## src/rtl/seq_bit_serializer.sv

```systemverilog
`default_nettype none
// ============================================================================
// Module   : seq_bit_serializer
// Purpose  : Parallel-to-serial feeder for the serial sequence detectors.
//            Words arrive over a valid/ready handshake into a one-word
//            holding buffer and are shifted out one bit per clock on `x`.
//            The holding buffer is refilled while the shifter is busy, so
//            consecutive words stream without an idle gap. When nothing is
//            being shifted, `x` carries the fixed IDLE_BIT value.
// Revision : 1.0 - initial release
// ----------------------------------------------------------------------------
// Parameters:
//   WIDTH     bits per word (2..32)
//   MSB_FIRST 1 = shift MSB first, 0 = LSB first
//   IDLE_BIT  value driven on x while no word is being shifted
// Ports:
//   clk        in   rising-edge clock
//   rst_n      in   asynchronous active-low reset
//   flush      in   synchronous abort of held and in-flight data
//   in_data    in   [WIDTH] parallel word
//   in_valid   in   in_data valid
//   in_ready   out  holding buffer can accept a word this cycle
//   x          out  serial bit to the detector
//   x_valid    out  x carries a data bit (not idle fill)
//   word_start out  x is the first bit of a new word
//   busy       out  shifter active or holding buffer full
// ============================================================================
module seq_bit_serializer #(
  parameter int   WIDTH     = 8,
  parameter bit   MSB_FIRST = 1'b1,
  parameter logic IDLE_BIT  = 1'b0
) (
  input  logic             clk,
  input  logic             rst_n,
  input  logic             flush,
  input  logic [WIDTH-1:0] in_data,
  input  logic             in_valid,
  output logic             in_ready,
  output logic             x,
  output logic             x_valid,
  output logic             word_start,
  output logic             busy
);

  localparam int             CNT_W  = $clog2(WIDTH);
  localparam logic [CNT_W-1:0] C_LAST = CNT_W'(WIDTH - 1);

  typedef enum logic [0:0] {
    ST_IDLE  = 1'b0,
    ST_SHIFT = 1'b1
  } state_t;

  state_t           state_q, state_d;
  logic [WIDTH-1:0] hbuf_q, hbuf_d;
  logic             hfull_q, hfull_d;
  logic [WIDTH-1:0] sreg_q, sreg_d;
  logic [CNT_W-1:0] cnt_q, cnt_d;

  logic [WIDTH-1:0] sreg_shifted;
  logic             out_bit;
  logic             accept;
  logic             load;
  logic             shifting;

  // Bit order only affects which end of the shifter faces the output.
  generate
    if (MSB_FIRST) begin : g_msb_first
      assign sreg_shifted = {sreg_q[WIDTH-2:0], 1'b0};
      assign out_bit      = sreg_q[WIDTH-1];
    end else begin : g_lsb_first
      assign sreg_shifted = {1'b0, sreg_q[WIDTH-1:1]};
      assign out_bit      = sreg_q[0];
    end
  endgenerate

  assign shifting = (state_q == ST_SHIFT);
  assign accept   = in_valid && !hfull_q;
  // The shifter takes the held word either when it is idle or on the same
  // edge that retires the final bit of the current word, which is what
  // keeps back-to-back words contiguous.
  assign load     = hfull_q && (!shifting || (cnt_q == C_LAST));

  always_comb begin
    state_d = state_q;
    hbuf_d  = hbuf_q;
    hfull_d = hfull_q;
    sreg_d  = sreg_q;
    cnt_d   = cnt_q;

    if (flush) begin
      // Flush wins over any same-edge accept.
      hfull_d = 1'b0;
      state_d = ST_IDLE;
      cnt_d   = '0;
      sreg_d  = '0;
    end else begin
      if (accept) begin
        hbuf_d  = in_data;
        hfull_d = 1'b1;
      end

      if (load) begin
        // accept and load are mutually exclusive: accept needs hfull_q=0,
        // load needs hfull_q=1.
        sreg_d  = hbuf_q;
        cnt_d   = '0;
        state_d = ST_SHIFT;
        hfull_d = 1'b0;
      end else if (shifting) begin
        if (cnt_q != C_LAST) begin
          sreg_d = sreg_shifted;
          cnt_d  = cnt_q + CNT_W'(1);
        end else begin
          state_d = ST_IDLE;
          cnt_d   = '0;
        end
      end
    end
  end

  always_ff @(posedge clk or negedge rst_n) begin
    if (!rst_n) begin
      state_q <= ST_IDLE;
      hbuf_q  <= '0;
      hfull_q <= 1'b0;
      sreg_q  <= '0;
      cnt_q   <= '0;
    end else begin
      state_q <= state_d;
      hbuf_q  <= hbuf_d;
      hfull_q <= hfull_d;
      sreg_q  <= sreg_d;
      cnt_q   <= cnt_d;
    end
  end

  // All outputs decode from registers only; no input-to-output paths.
  assign in_ready   = !hfull_q;
  assign x_valid    = shifting;
  assign x          = shifting ? out_bit : IDLE_BIT;
  assign word_start = shifting && (cnt_q == '0);
  assign busy       = shifting || hfull_q;

endmodule
`default_nettype wire
```

## config.mk

```make
export PLATFORM = ihp-sg13g2
export DESIGN_NAME = seq_bit_serializer
export DESIGN_NICKNAME = d
export VERILOG_FILES = /design/src/rtl/seq_bit_serializer.sv
export SDC_FILE = /design/constraint.sdc
export NUM_CORES = 1
export LEC_CHECK = 0
export BUFFER_PORTS_ARGS = -buffer_cell sg13g2_buf_2
export CORE_MARGIN = 17
export CORE_UTILIZATION = 40
export DETAILED_ROUTE_END_ITERATION = 7
export PLACE_DENSITY = 0.63
export SYNTH_ARGS = -nofsm -noshare
export SYNTH_HDL_FRONTEND = slang
export SYNTH_SLANG_ARGS = --single-unit
```

## constraint.sdc

```tcl
create_clock -name clk -period 1.3 [get_ports clk]
set_clock_uncertainty 0.15 [all_clocks]
set_input_delay 0.26 -clock clk [delete_from_list [all_inputs] [get_ports clk]]
set_output_delay 0.26 -clock clk [all_outputs]
set_load 0.005 [all_outputs]
```

==> results of run 1 <==
-- path summary, 6_finish.rpt --
| check | startpoint | end | slack, ps | depth (start not counted) |
|---|---|---|---|---|
| max | hfull_q | busy | 90 | 3 |
| min | flush | cnt_q[2] | 40 | 2 |
| max reg2reg | hfull_q | sreg_q[6] | 120 | 4 |
| min reg2reg | hbuf_q[2] | hbuf_q[2] | 180 | 1 |
| max in group asynchronous | rst_n | sreg_q[1] | 610 | 2 |
| min in group asynchronous | rst_n | hbuf_q[5] | 140 | 1 |
-- metrics by stage --
step | power (mW) | area, um^2
floorplan | 1.11 | 1850
global placement | 1.15 | 1960
detailed placement | 1.15 | 1960
CTS | 1.37 | 2020
global route | 1.42 | 2020
finish | 1.37 | 2020
-- synth_stat cells (all sizes together) --
| library cell | instances | area share [%] |
|---|---|---|
| dfrbpq | 21 | 56 |
| mux2 | 10 | 9.8 |
| nand2b | 9 | 4.4 |
| nor2 | 9 | 3.5 |
| o21ai | 8 | 3.9 |
| a221oi | 7 | 5.5 |
| buf | 6 | 7.0 |
| a21oi | 4 | 2.0 |
| inv | 4 | 1.9 |
| nand2 | 4 | 1.8 |
| and3 | 2 | 1.4 |
| and2 | 1 | 0.49 |
| nand3 | 1 | 0.49 |
| nand3b | 1 | 0.69 |
| nand4 | 1 | 0.59 |
| nor2b | 1 | 0.49 |
| nor4 | 1 | 0.59 |
-- flip-flops by register name, summed over array words and instances (netlist names) --
signal / cells
cnt_q: 3
hbuf_q: 8
hfull_q: 1
sreg_q: 8
x_valid: 1
-- placed cells by master (no fill, tap or decap) --
master / count
a21oi_1: 4
a221oi_1: 7
and2_1: 1
and3_1: 2
buf_1: 9
buf_2: 22
buf_4: 1
dfrbpq_1: 21
inv_1: 6
inv_8: 1
mux2_1: 10
nand2_1: 3
nand2_2: 1
nand2b_1: 9
nand3_1: 1
nand3b_1: 1
nand4_1: 1
nor2_1: 9
nor2b_1: 1
nor4_1: 1
o21ai_1: 8
-- final cells by class --
| type | instances | area [um^2] |
|---|---|---|
| inverters | 4 | 34.5 |
| clock buffers | 5 | 45.4 |
| clock inverters | 3 | 16.3 |
| multi-input cells | 59 | 659 |
| flip-flops and latches | 21 | 1030 |
| repair buffers | 27 | 234 |
| fillers | 253 | 2330 |
-- logic make-up (layout without fill, tap and decap cells) --
group	after synthesis	after routing	synth area share, %
AOI/OAI and AO/OA	19	19	11.4
DFF	21	21	55.6
muxes	10	10	9.80
and+or+nand+nor	30	30	14.4
buffers and inverters	10	39	8.82
-- worst register-to-register path: cells and delay by family (launching register included) --
kind                   cells  stage delay, ps
buffers and inverters      2             340
DFF                        1             300
AOI/OAI and AO/OA          2             250
-- per-layer routing --
layer	vias to the layer above	global-route usage (%)	part of all wire, %
Metal2	324	10.2	52
Metal3	10	7.40	47
Metal5	-	0	0
Metal4	0	0	0.78
Metal1	392	-	-
-- power groups by stage --
stage,Combinational [mW],Clock (mW),Sequential [mW]
global placement,0.141,0,1.00
floorplan,0.113,0,0.994
finish,0.144,0.232,0.990
detailed placement,0.144,0,1.01
global route,0.161,0.264,0.995
CTS,0.146,0.235,0.990
==> results.cfg, run 1 <==
[run_status]
outcome = complete, no violations

[logic_synthesis]
ys_ff_latch = 21
syn_nets = 102
ys_warn_count = 1
yosysSeqAreaShare_pct = 55.6
syn_area_um2 = 1850
synth.avg_cell_area_um2 = 20.6
netlist_instances = 90
synthDistinctLibCells = 22

[power_and_ir_drop]
power_density_nw_per_um2 = 677
p_leak_nw = 156
swShare_pct = 17.4
p_sw_mw = 0.238
p_seq_share_pct = 72.5
intPower_mw = 1.13
vdd_drop_max_v = 0.00292
p_clk_share_pct = 17.0
power_frac_comb_pct = 10.5

[clock_tree]
htreeDepth = 2
numClockSinks = 21
cts_buffers = 5
clock_path_buffers = 2
cts_tree = done
clk_latency_ps = 200
cts_resized = 0
path_clk_slew_ps = 70
clockRootBuffer = buf_2
postCtsSetupRepairBufs = 0
ctsHoldBuffers = 0

[routing]
ant_nets = 0
drc = 0
avgViaCountPerCell = 6.10
drt_iter0_drc = 46
drt-pass1-iter-count = 4
wire_per_inst_um = 24.6
vias = 726
drt_wl_total_um = 2930
wl_metal3_um = 1370
wl_metal4_um = 23
drt-metal2-wl_um = 1530

[floorplan]
fp.coreArea_um2 = 4350
rows = 17
start_util_pct = 42.6
die-area_um2 = 10400
die_height_um = 102
die_w_um = 102
boundaryPins = 17
nWellTaps = 0

[place]
place_congestion = 0.478
dp.final_hpwl_um = 2210
dp_cells = 111
pre_cts_slack_ps = 158
port_buffers = 16

[sta]
maxSlewViolCount = 0
rsz0062_at_grt = false
period_minus_slack_ps = 1210
finalCritPeriodShare_pct = 93.2
slew_headroom_pct = 92.5
worst_pin_slew_ps = 187
timing.fmax_mhz = 825
setup_viol = 0
drv_fanout = 0
setup_tns_ps = 0
setup_ws_ps = 88.5
hold_ws_ps = 43.8
hold_viol = 0

[run]
drv_cap = 0

[setup_path]
critPathMaxStageDelay_ps = 270
critPathMaxFanout = 5
crit_slowest_cell = dfrbpq_1
crit_chain = nor2_1 > inv_1 > buf_2
critPathKind = flip-flop to output pin
critical-path-top-delay-family = flip-flops
path_buf_inv = 2
worstSetupEndpointType = output pin
cp.arrival_ps = 800
cp.required_ps = 890
start_kind = flip-flop

[global_route]
grt_max_degree = 9
grt_pass1_wl_um = 4820
gr-total-overflow = 0
track_usage_pct = 4.32
grt_pass1_vias = 798
antenna_found_initial = 0

[final_layout]
final_layout_size_suffix_gt1_share_pct = 21.0
area_growth_syn_to_layout_pct = 9.02
fin_util_pct = 46.4
layout.nets = 130
instances_no_fill = 119
diodes = 0

[min_path]
min_path_type = primary input to flip-flop
Power figures use the tool's default switching activity.
==> run 2, diff against run 1 <==
Settings changed: CELL_PAD_IN_SITES_DETAIL_PLACEMENT set to 1, CELL_PAD_IN_SITES_GLOBAL_PLACEMENT set to 1, CORE_MARGIN 17 to 20, PLACE_DENSITY 0.63 to 0.73.
==> results.cfg, run 2 (synthesized netlist as in run 1, its figures left out) <==
[run_status]
outcome = complete, no violations

[sta]
slew_headroom_pct = 90.5
timing.fmax_mhz = 847
setup_viol = 0
rsz0062_at_grt = false
hold_viol = 0
finalCritPeriodShare_pct = 90.8
drv_fanout = 0
period_minus_slack_ps = 1180
setup_tns_ps = 0
worst_pin_slew_ps = 238
maxSlewViolCount = 0

[setup_path]
crit_chain = nor2_2 > inv_1 > buf_2
critPathKind = flip-flop to output pin
critPathMaxFanout = 7
start_kind = flip-flop
cp.arrival_ps = 770
critPathMaxStageDelay_ps = 300
r2r_cells = 3
worst-r2r-setup-slack_ps = 180
crit_slowest_cell = dfrbpq_1
worstSetupEndpointType = output pin
cp.required_ps = 890

[floorplan]
die-area_um2 = 11700
fp.coreArea_um2 = 4350
die_w_um = 108
start_util_pct = 42.6
nWellTaps = 0
die_height_um = 108
rows = 17
boundaryPins = 17

[power_and_ir_drop]
intPower_mw = 1.13
p_seq_share_pct = 73.0
power_frac_comb_pct = 10.6
p_clk_share_pct = 16.5
p_sw_mw = 0.233
p_leak_nw = 143
power_density_nw_per_um2 = 675
swShare_pct = 17.2
vdd_drop_max_v = 0.00242

[run]
drv_cap = 0

[routing]
drt-pass1-iter-count = 4
wire_per_inst_um = 26.4
avgViaCountPerCell = 6.13
drt_wl_total_um = 3140
drt_iter0_drc = 41
drc = 0
ant_nets = 0
vias = 729

[place]
dp.final_hpwl_um = 2440
port_buffers = 16
place_congestion = 0.502

[clock_tree]
clk_latency_ps = 190
cts_resized = 1
postCtsSetupRepairBufs = 0
cts_buffers = 5
clockRootBuffer = buf_2
numClockSinks = 21
htreeDepth = 2
cts_tree = done
ctsHoldBuffers = 0
path_clk_slew_ps = 70
clock_path_buffers = 2

[final_layout]
final_cell_mix = buf_2, dfrbpq_1, mux2_1, buf_1, nand2b_1
final_layout_size_suffix_gt1_share_pct = 22.7
fin_util_pct = 46.4
layout.nets = 130
reg_top3 = hbuf_q (8), sreg_q (8), cnt_q (3)
num-fill-cells = 304
final_common_cell = buf_2
diodes = 0
area_growth_syn_to_layout_pct = 9.02

[global_route]
track_usage_pct = 4.01
grt_pass1_wl_um = 5140
grt_pass1_vias = 806
gr-total-overflow = 0
grt_max_degree = 9
antenna_found_initial = 0

[min_path]
min_path_type = primary input to flip-flop
min_delay_path_depth = 2
## run 2: cell type report
type | instances | area [um^2] | area share (%)
sequential | 21 | 1030 | 51.1
timing repair buffer | 27 | 227 | 11.2
clock inverter | 3 | 16.3 | 0.809
inverter | 4 | 36.3 | 1.80
multi-input combinational | 59 | 662 | 32.8
clock buffer | 5 | 45.4 | 2.25
## run 2: through the flow
| stage | cell area [um^2] | power, mW | std cells | hold slack, ps | setup WS (ps) |
|---|---|---|---|---|---|
| 3_3_place_gp | 1950 | 1.15 | 111 | 157 | 171 |
| 2_1_floorplan | 1850 | 1.11 | 90 | 147 | 372 |
| 4_1_cts | 2010 | 1.37 | 119 | 73.9 | 29.3 |
| 6_report | 2020 | 1.36 | 119 | 80.3 | 120 |
| 5_1_grt | 2020 | 1.41 | 119 | 64.6 | 30.3 |
| 3_5_place_dp | 1950 | 1.15 | 111 | 160 | 124 |
## run 2: worst max-delay path, delay by kind of cell, from the launching register on
family	cells	cell delay (ps)
flip-flops	1	300
AND/OR/NAND/NOR	1	150
buffers and inverters	2	130
## run 2: per-layer routing
metal | GRT usage [%] | wire length [um]
Metal5 | 0 | 0
Metal4 | 0 | 27
Metal3 | 6.14 | 1370
Metal2 | 10.5 | 1740
## run 2: worst paths after layout
path,startpoint,end
min reg2reg,hbuf_q[7],hbuf_q[7]
max in group asynchronous,rst_n,cnt_q[1]
min,flush,cnt_q[2]
min in group asynchronous,rst_n,sreg_q[1]
max reg2reg,hfull_q,sreg_q[2]
max,hfull_q,busy
## run 2: power groups by stage
stage                     combinational (mW)  sequential, mW  clock, mW
final                                  0.144           0.993      0.224
after global routing                   0.159           0.997      0.258
after CTS                              0.145           0.993      0.229
after detailed placement               0.144            1.01          0
after global placement                 0.139            1.01          0
after floorplan                        0.113           0.994          0
==> run 3, diff against run 2 <==
Clock period 1.3 ns to 1.1 ns, I/O delays scaled along.
==> results.cfg, run 3 (synthesized netlist as in run 1, its figures left out) <==
[sta]
worst_pin_slew_ps = 180
slew_headroom_pct = 92.8
maxSlewViolCount = 0
setup_viol = 0
rsz0062_at_grt = true
finalCritPeriodShare_pct = 96.5
timing.fmax_mhz = 942
setup_tns_ps = 0
drv_fanout = 0
period_minus_slack_ps = 1060
hold_viol = 0

[power_and_ir_drop]
vdd_drop_max_v = 0.00776
p_leak_nw = 139
power_density_nw_per_um2 = 771
power.total_mw = 1.63

[routing]
drt-pass1-iter-count = 4
vias = 745
drc = 0
wire_per_inst_um = 27.4
drt_wl_total_um = 3480
ant_nets = 0
drt_iter0_drc = 51
avgViaCountPerCell = 5.87

[floorplan]
die_height_um = 108
fp.coreArea_um2 = 4350
boundaryPins = 17
nWellTaps = 0
start_util_pct = 42.6
die_w_um = 108
die-area_um2 = 11700
rows = 17

[global_route]
grt_max_degree = 9
gr-total-overflow = 0
grt_pass1_wl_um = 5510
track_usage_pct = 4.35
antenna_found_initial = 0
grt_pass1_vias = 825

[setup_path]
r2r-start = x_valid
start_kind = flip-flop
r2r_end = sreg_q[7]
r2r_cells = 4
cp.required_ps = 730
cp-endpoint = word_start
cp.arrival_ps = 690
critPathMaxFanout = 6
crit_path_start = cnt_q[0]
worstSetupEndpointType = output pin
worst-r2r-setup-slack_ps = 100
critPathKind = flip-flop to output pin

[final_layout]
diodes = 0
fin_util_pct = 48.6
layout.nets = 138
final_layout_size_suffix_gt1_share_pct = 28.3
multi_input_area_um2 = 673
final_cell_mix = buf_2, dfrbpq_1, buf_1
stdcell_area_um2 = 2120
seq_area_um2 = 1040
final_common_cell = buf_2
reg_top3 = hbuf_q (8), sreg_q (8), cnt_q (3)
num-fill-cells = 292
area_growth_syn_to_layout_pct = 14.3

[clock_tree]
clockRootBuffer = buf_2
htreeDepth = 2
cts_buffers = 5
clk_latency_ps = 200
cts_tree = done
clock_path_buffers = 2
numClockSinks = 21
path_clk_slew_ps = 60
ctsHoldBuffers = 0

[run]
drv_cap = 0

[place]
port_buffers = 16
place_congestion = 0.502
dp.final_hpwl_um = 2500
placed_cell_area_um2 = 1980

[run_status]
outcome = complete, no violations

[min_path]
min_path_type = primary input to flip-flop
run 3: changes by cell type in the layout (fill, tap and decap cells not counted), moves of 3 or more:
cell and delta:
buf_2 +4, dfrbpq_1 -4, dfrbpq_2 +4, buf_1 +3
run 3: power breakdown:
part	switching (mW)	internal (mW)	total (mW)
clock	0.165	0.0989	0.264
sequential	0.0379	1.14	1.18
combinational	0.0806	0.110	0.190
run 3: stage by stage:
stage	instances	hold slack, ps	setup slack, ps
detailed placement	113	161	64.1
global placement	113	158	84.3
finish	127	53.7	38.4
CTS	124	49.3	3.41
floorplan	90	126	172
global route	127	26.1	-18.4
run 3: final cells by class:
class                           instances  share of cell area [%]
Clock buffer                            5                    2.14
Clock inverter                          3                   0.772
Inverter                                4                    1.63
Multi-Input combinational cell         59                    31.8
Sequential cell                        21                    49.1
Timing Repair Buffer                   35                    14.6
run 3: routing by layer:
metal / vias to the layer above / track usage [%] / routed length, um
Metal2: 332 / 11.1 / 1970
Metal5: - / 0 / 0
Metal4: 0 / 0 / 28
Metal3: 4 / 6.87 / 1480
Metal1: 409 / - / -
run 3: timing repair:
| item | in CTS | in global routing |
|---|---|---|
| setup buffers | 3 | 3 |
| endpoints found under the setup margin | 2 | 11 |
| pin swaps | 0 | 1 |
| resized for setup | 4 | 5 |
run 3: worst min-delay path by stage:
stage | startpoint | to | slack (ps) | cells after the start
finish | in_data[3] | hbuf_q[3] | 50 | 2
detailed placement | hbuf_q[3] | hbuf_q[3] | 160 | 1
CTS | in_data[3] | hbuf_q[3] | 50 | 2
global placement | hbuf_q[2] | hbuf_q[2] | 160 | 1
global route | in_data[5] | hbuf_q[5] | 30 | 2
floorplan | flush | sreg_q[7] | 130 | 1
run 3: worst max-delay path, cell delays in order (launching register included):
cell      delay, ps
dfrbpq_2        230
nor4_2          150
buf_2           110
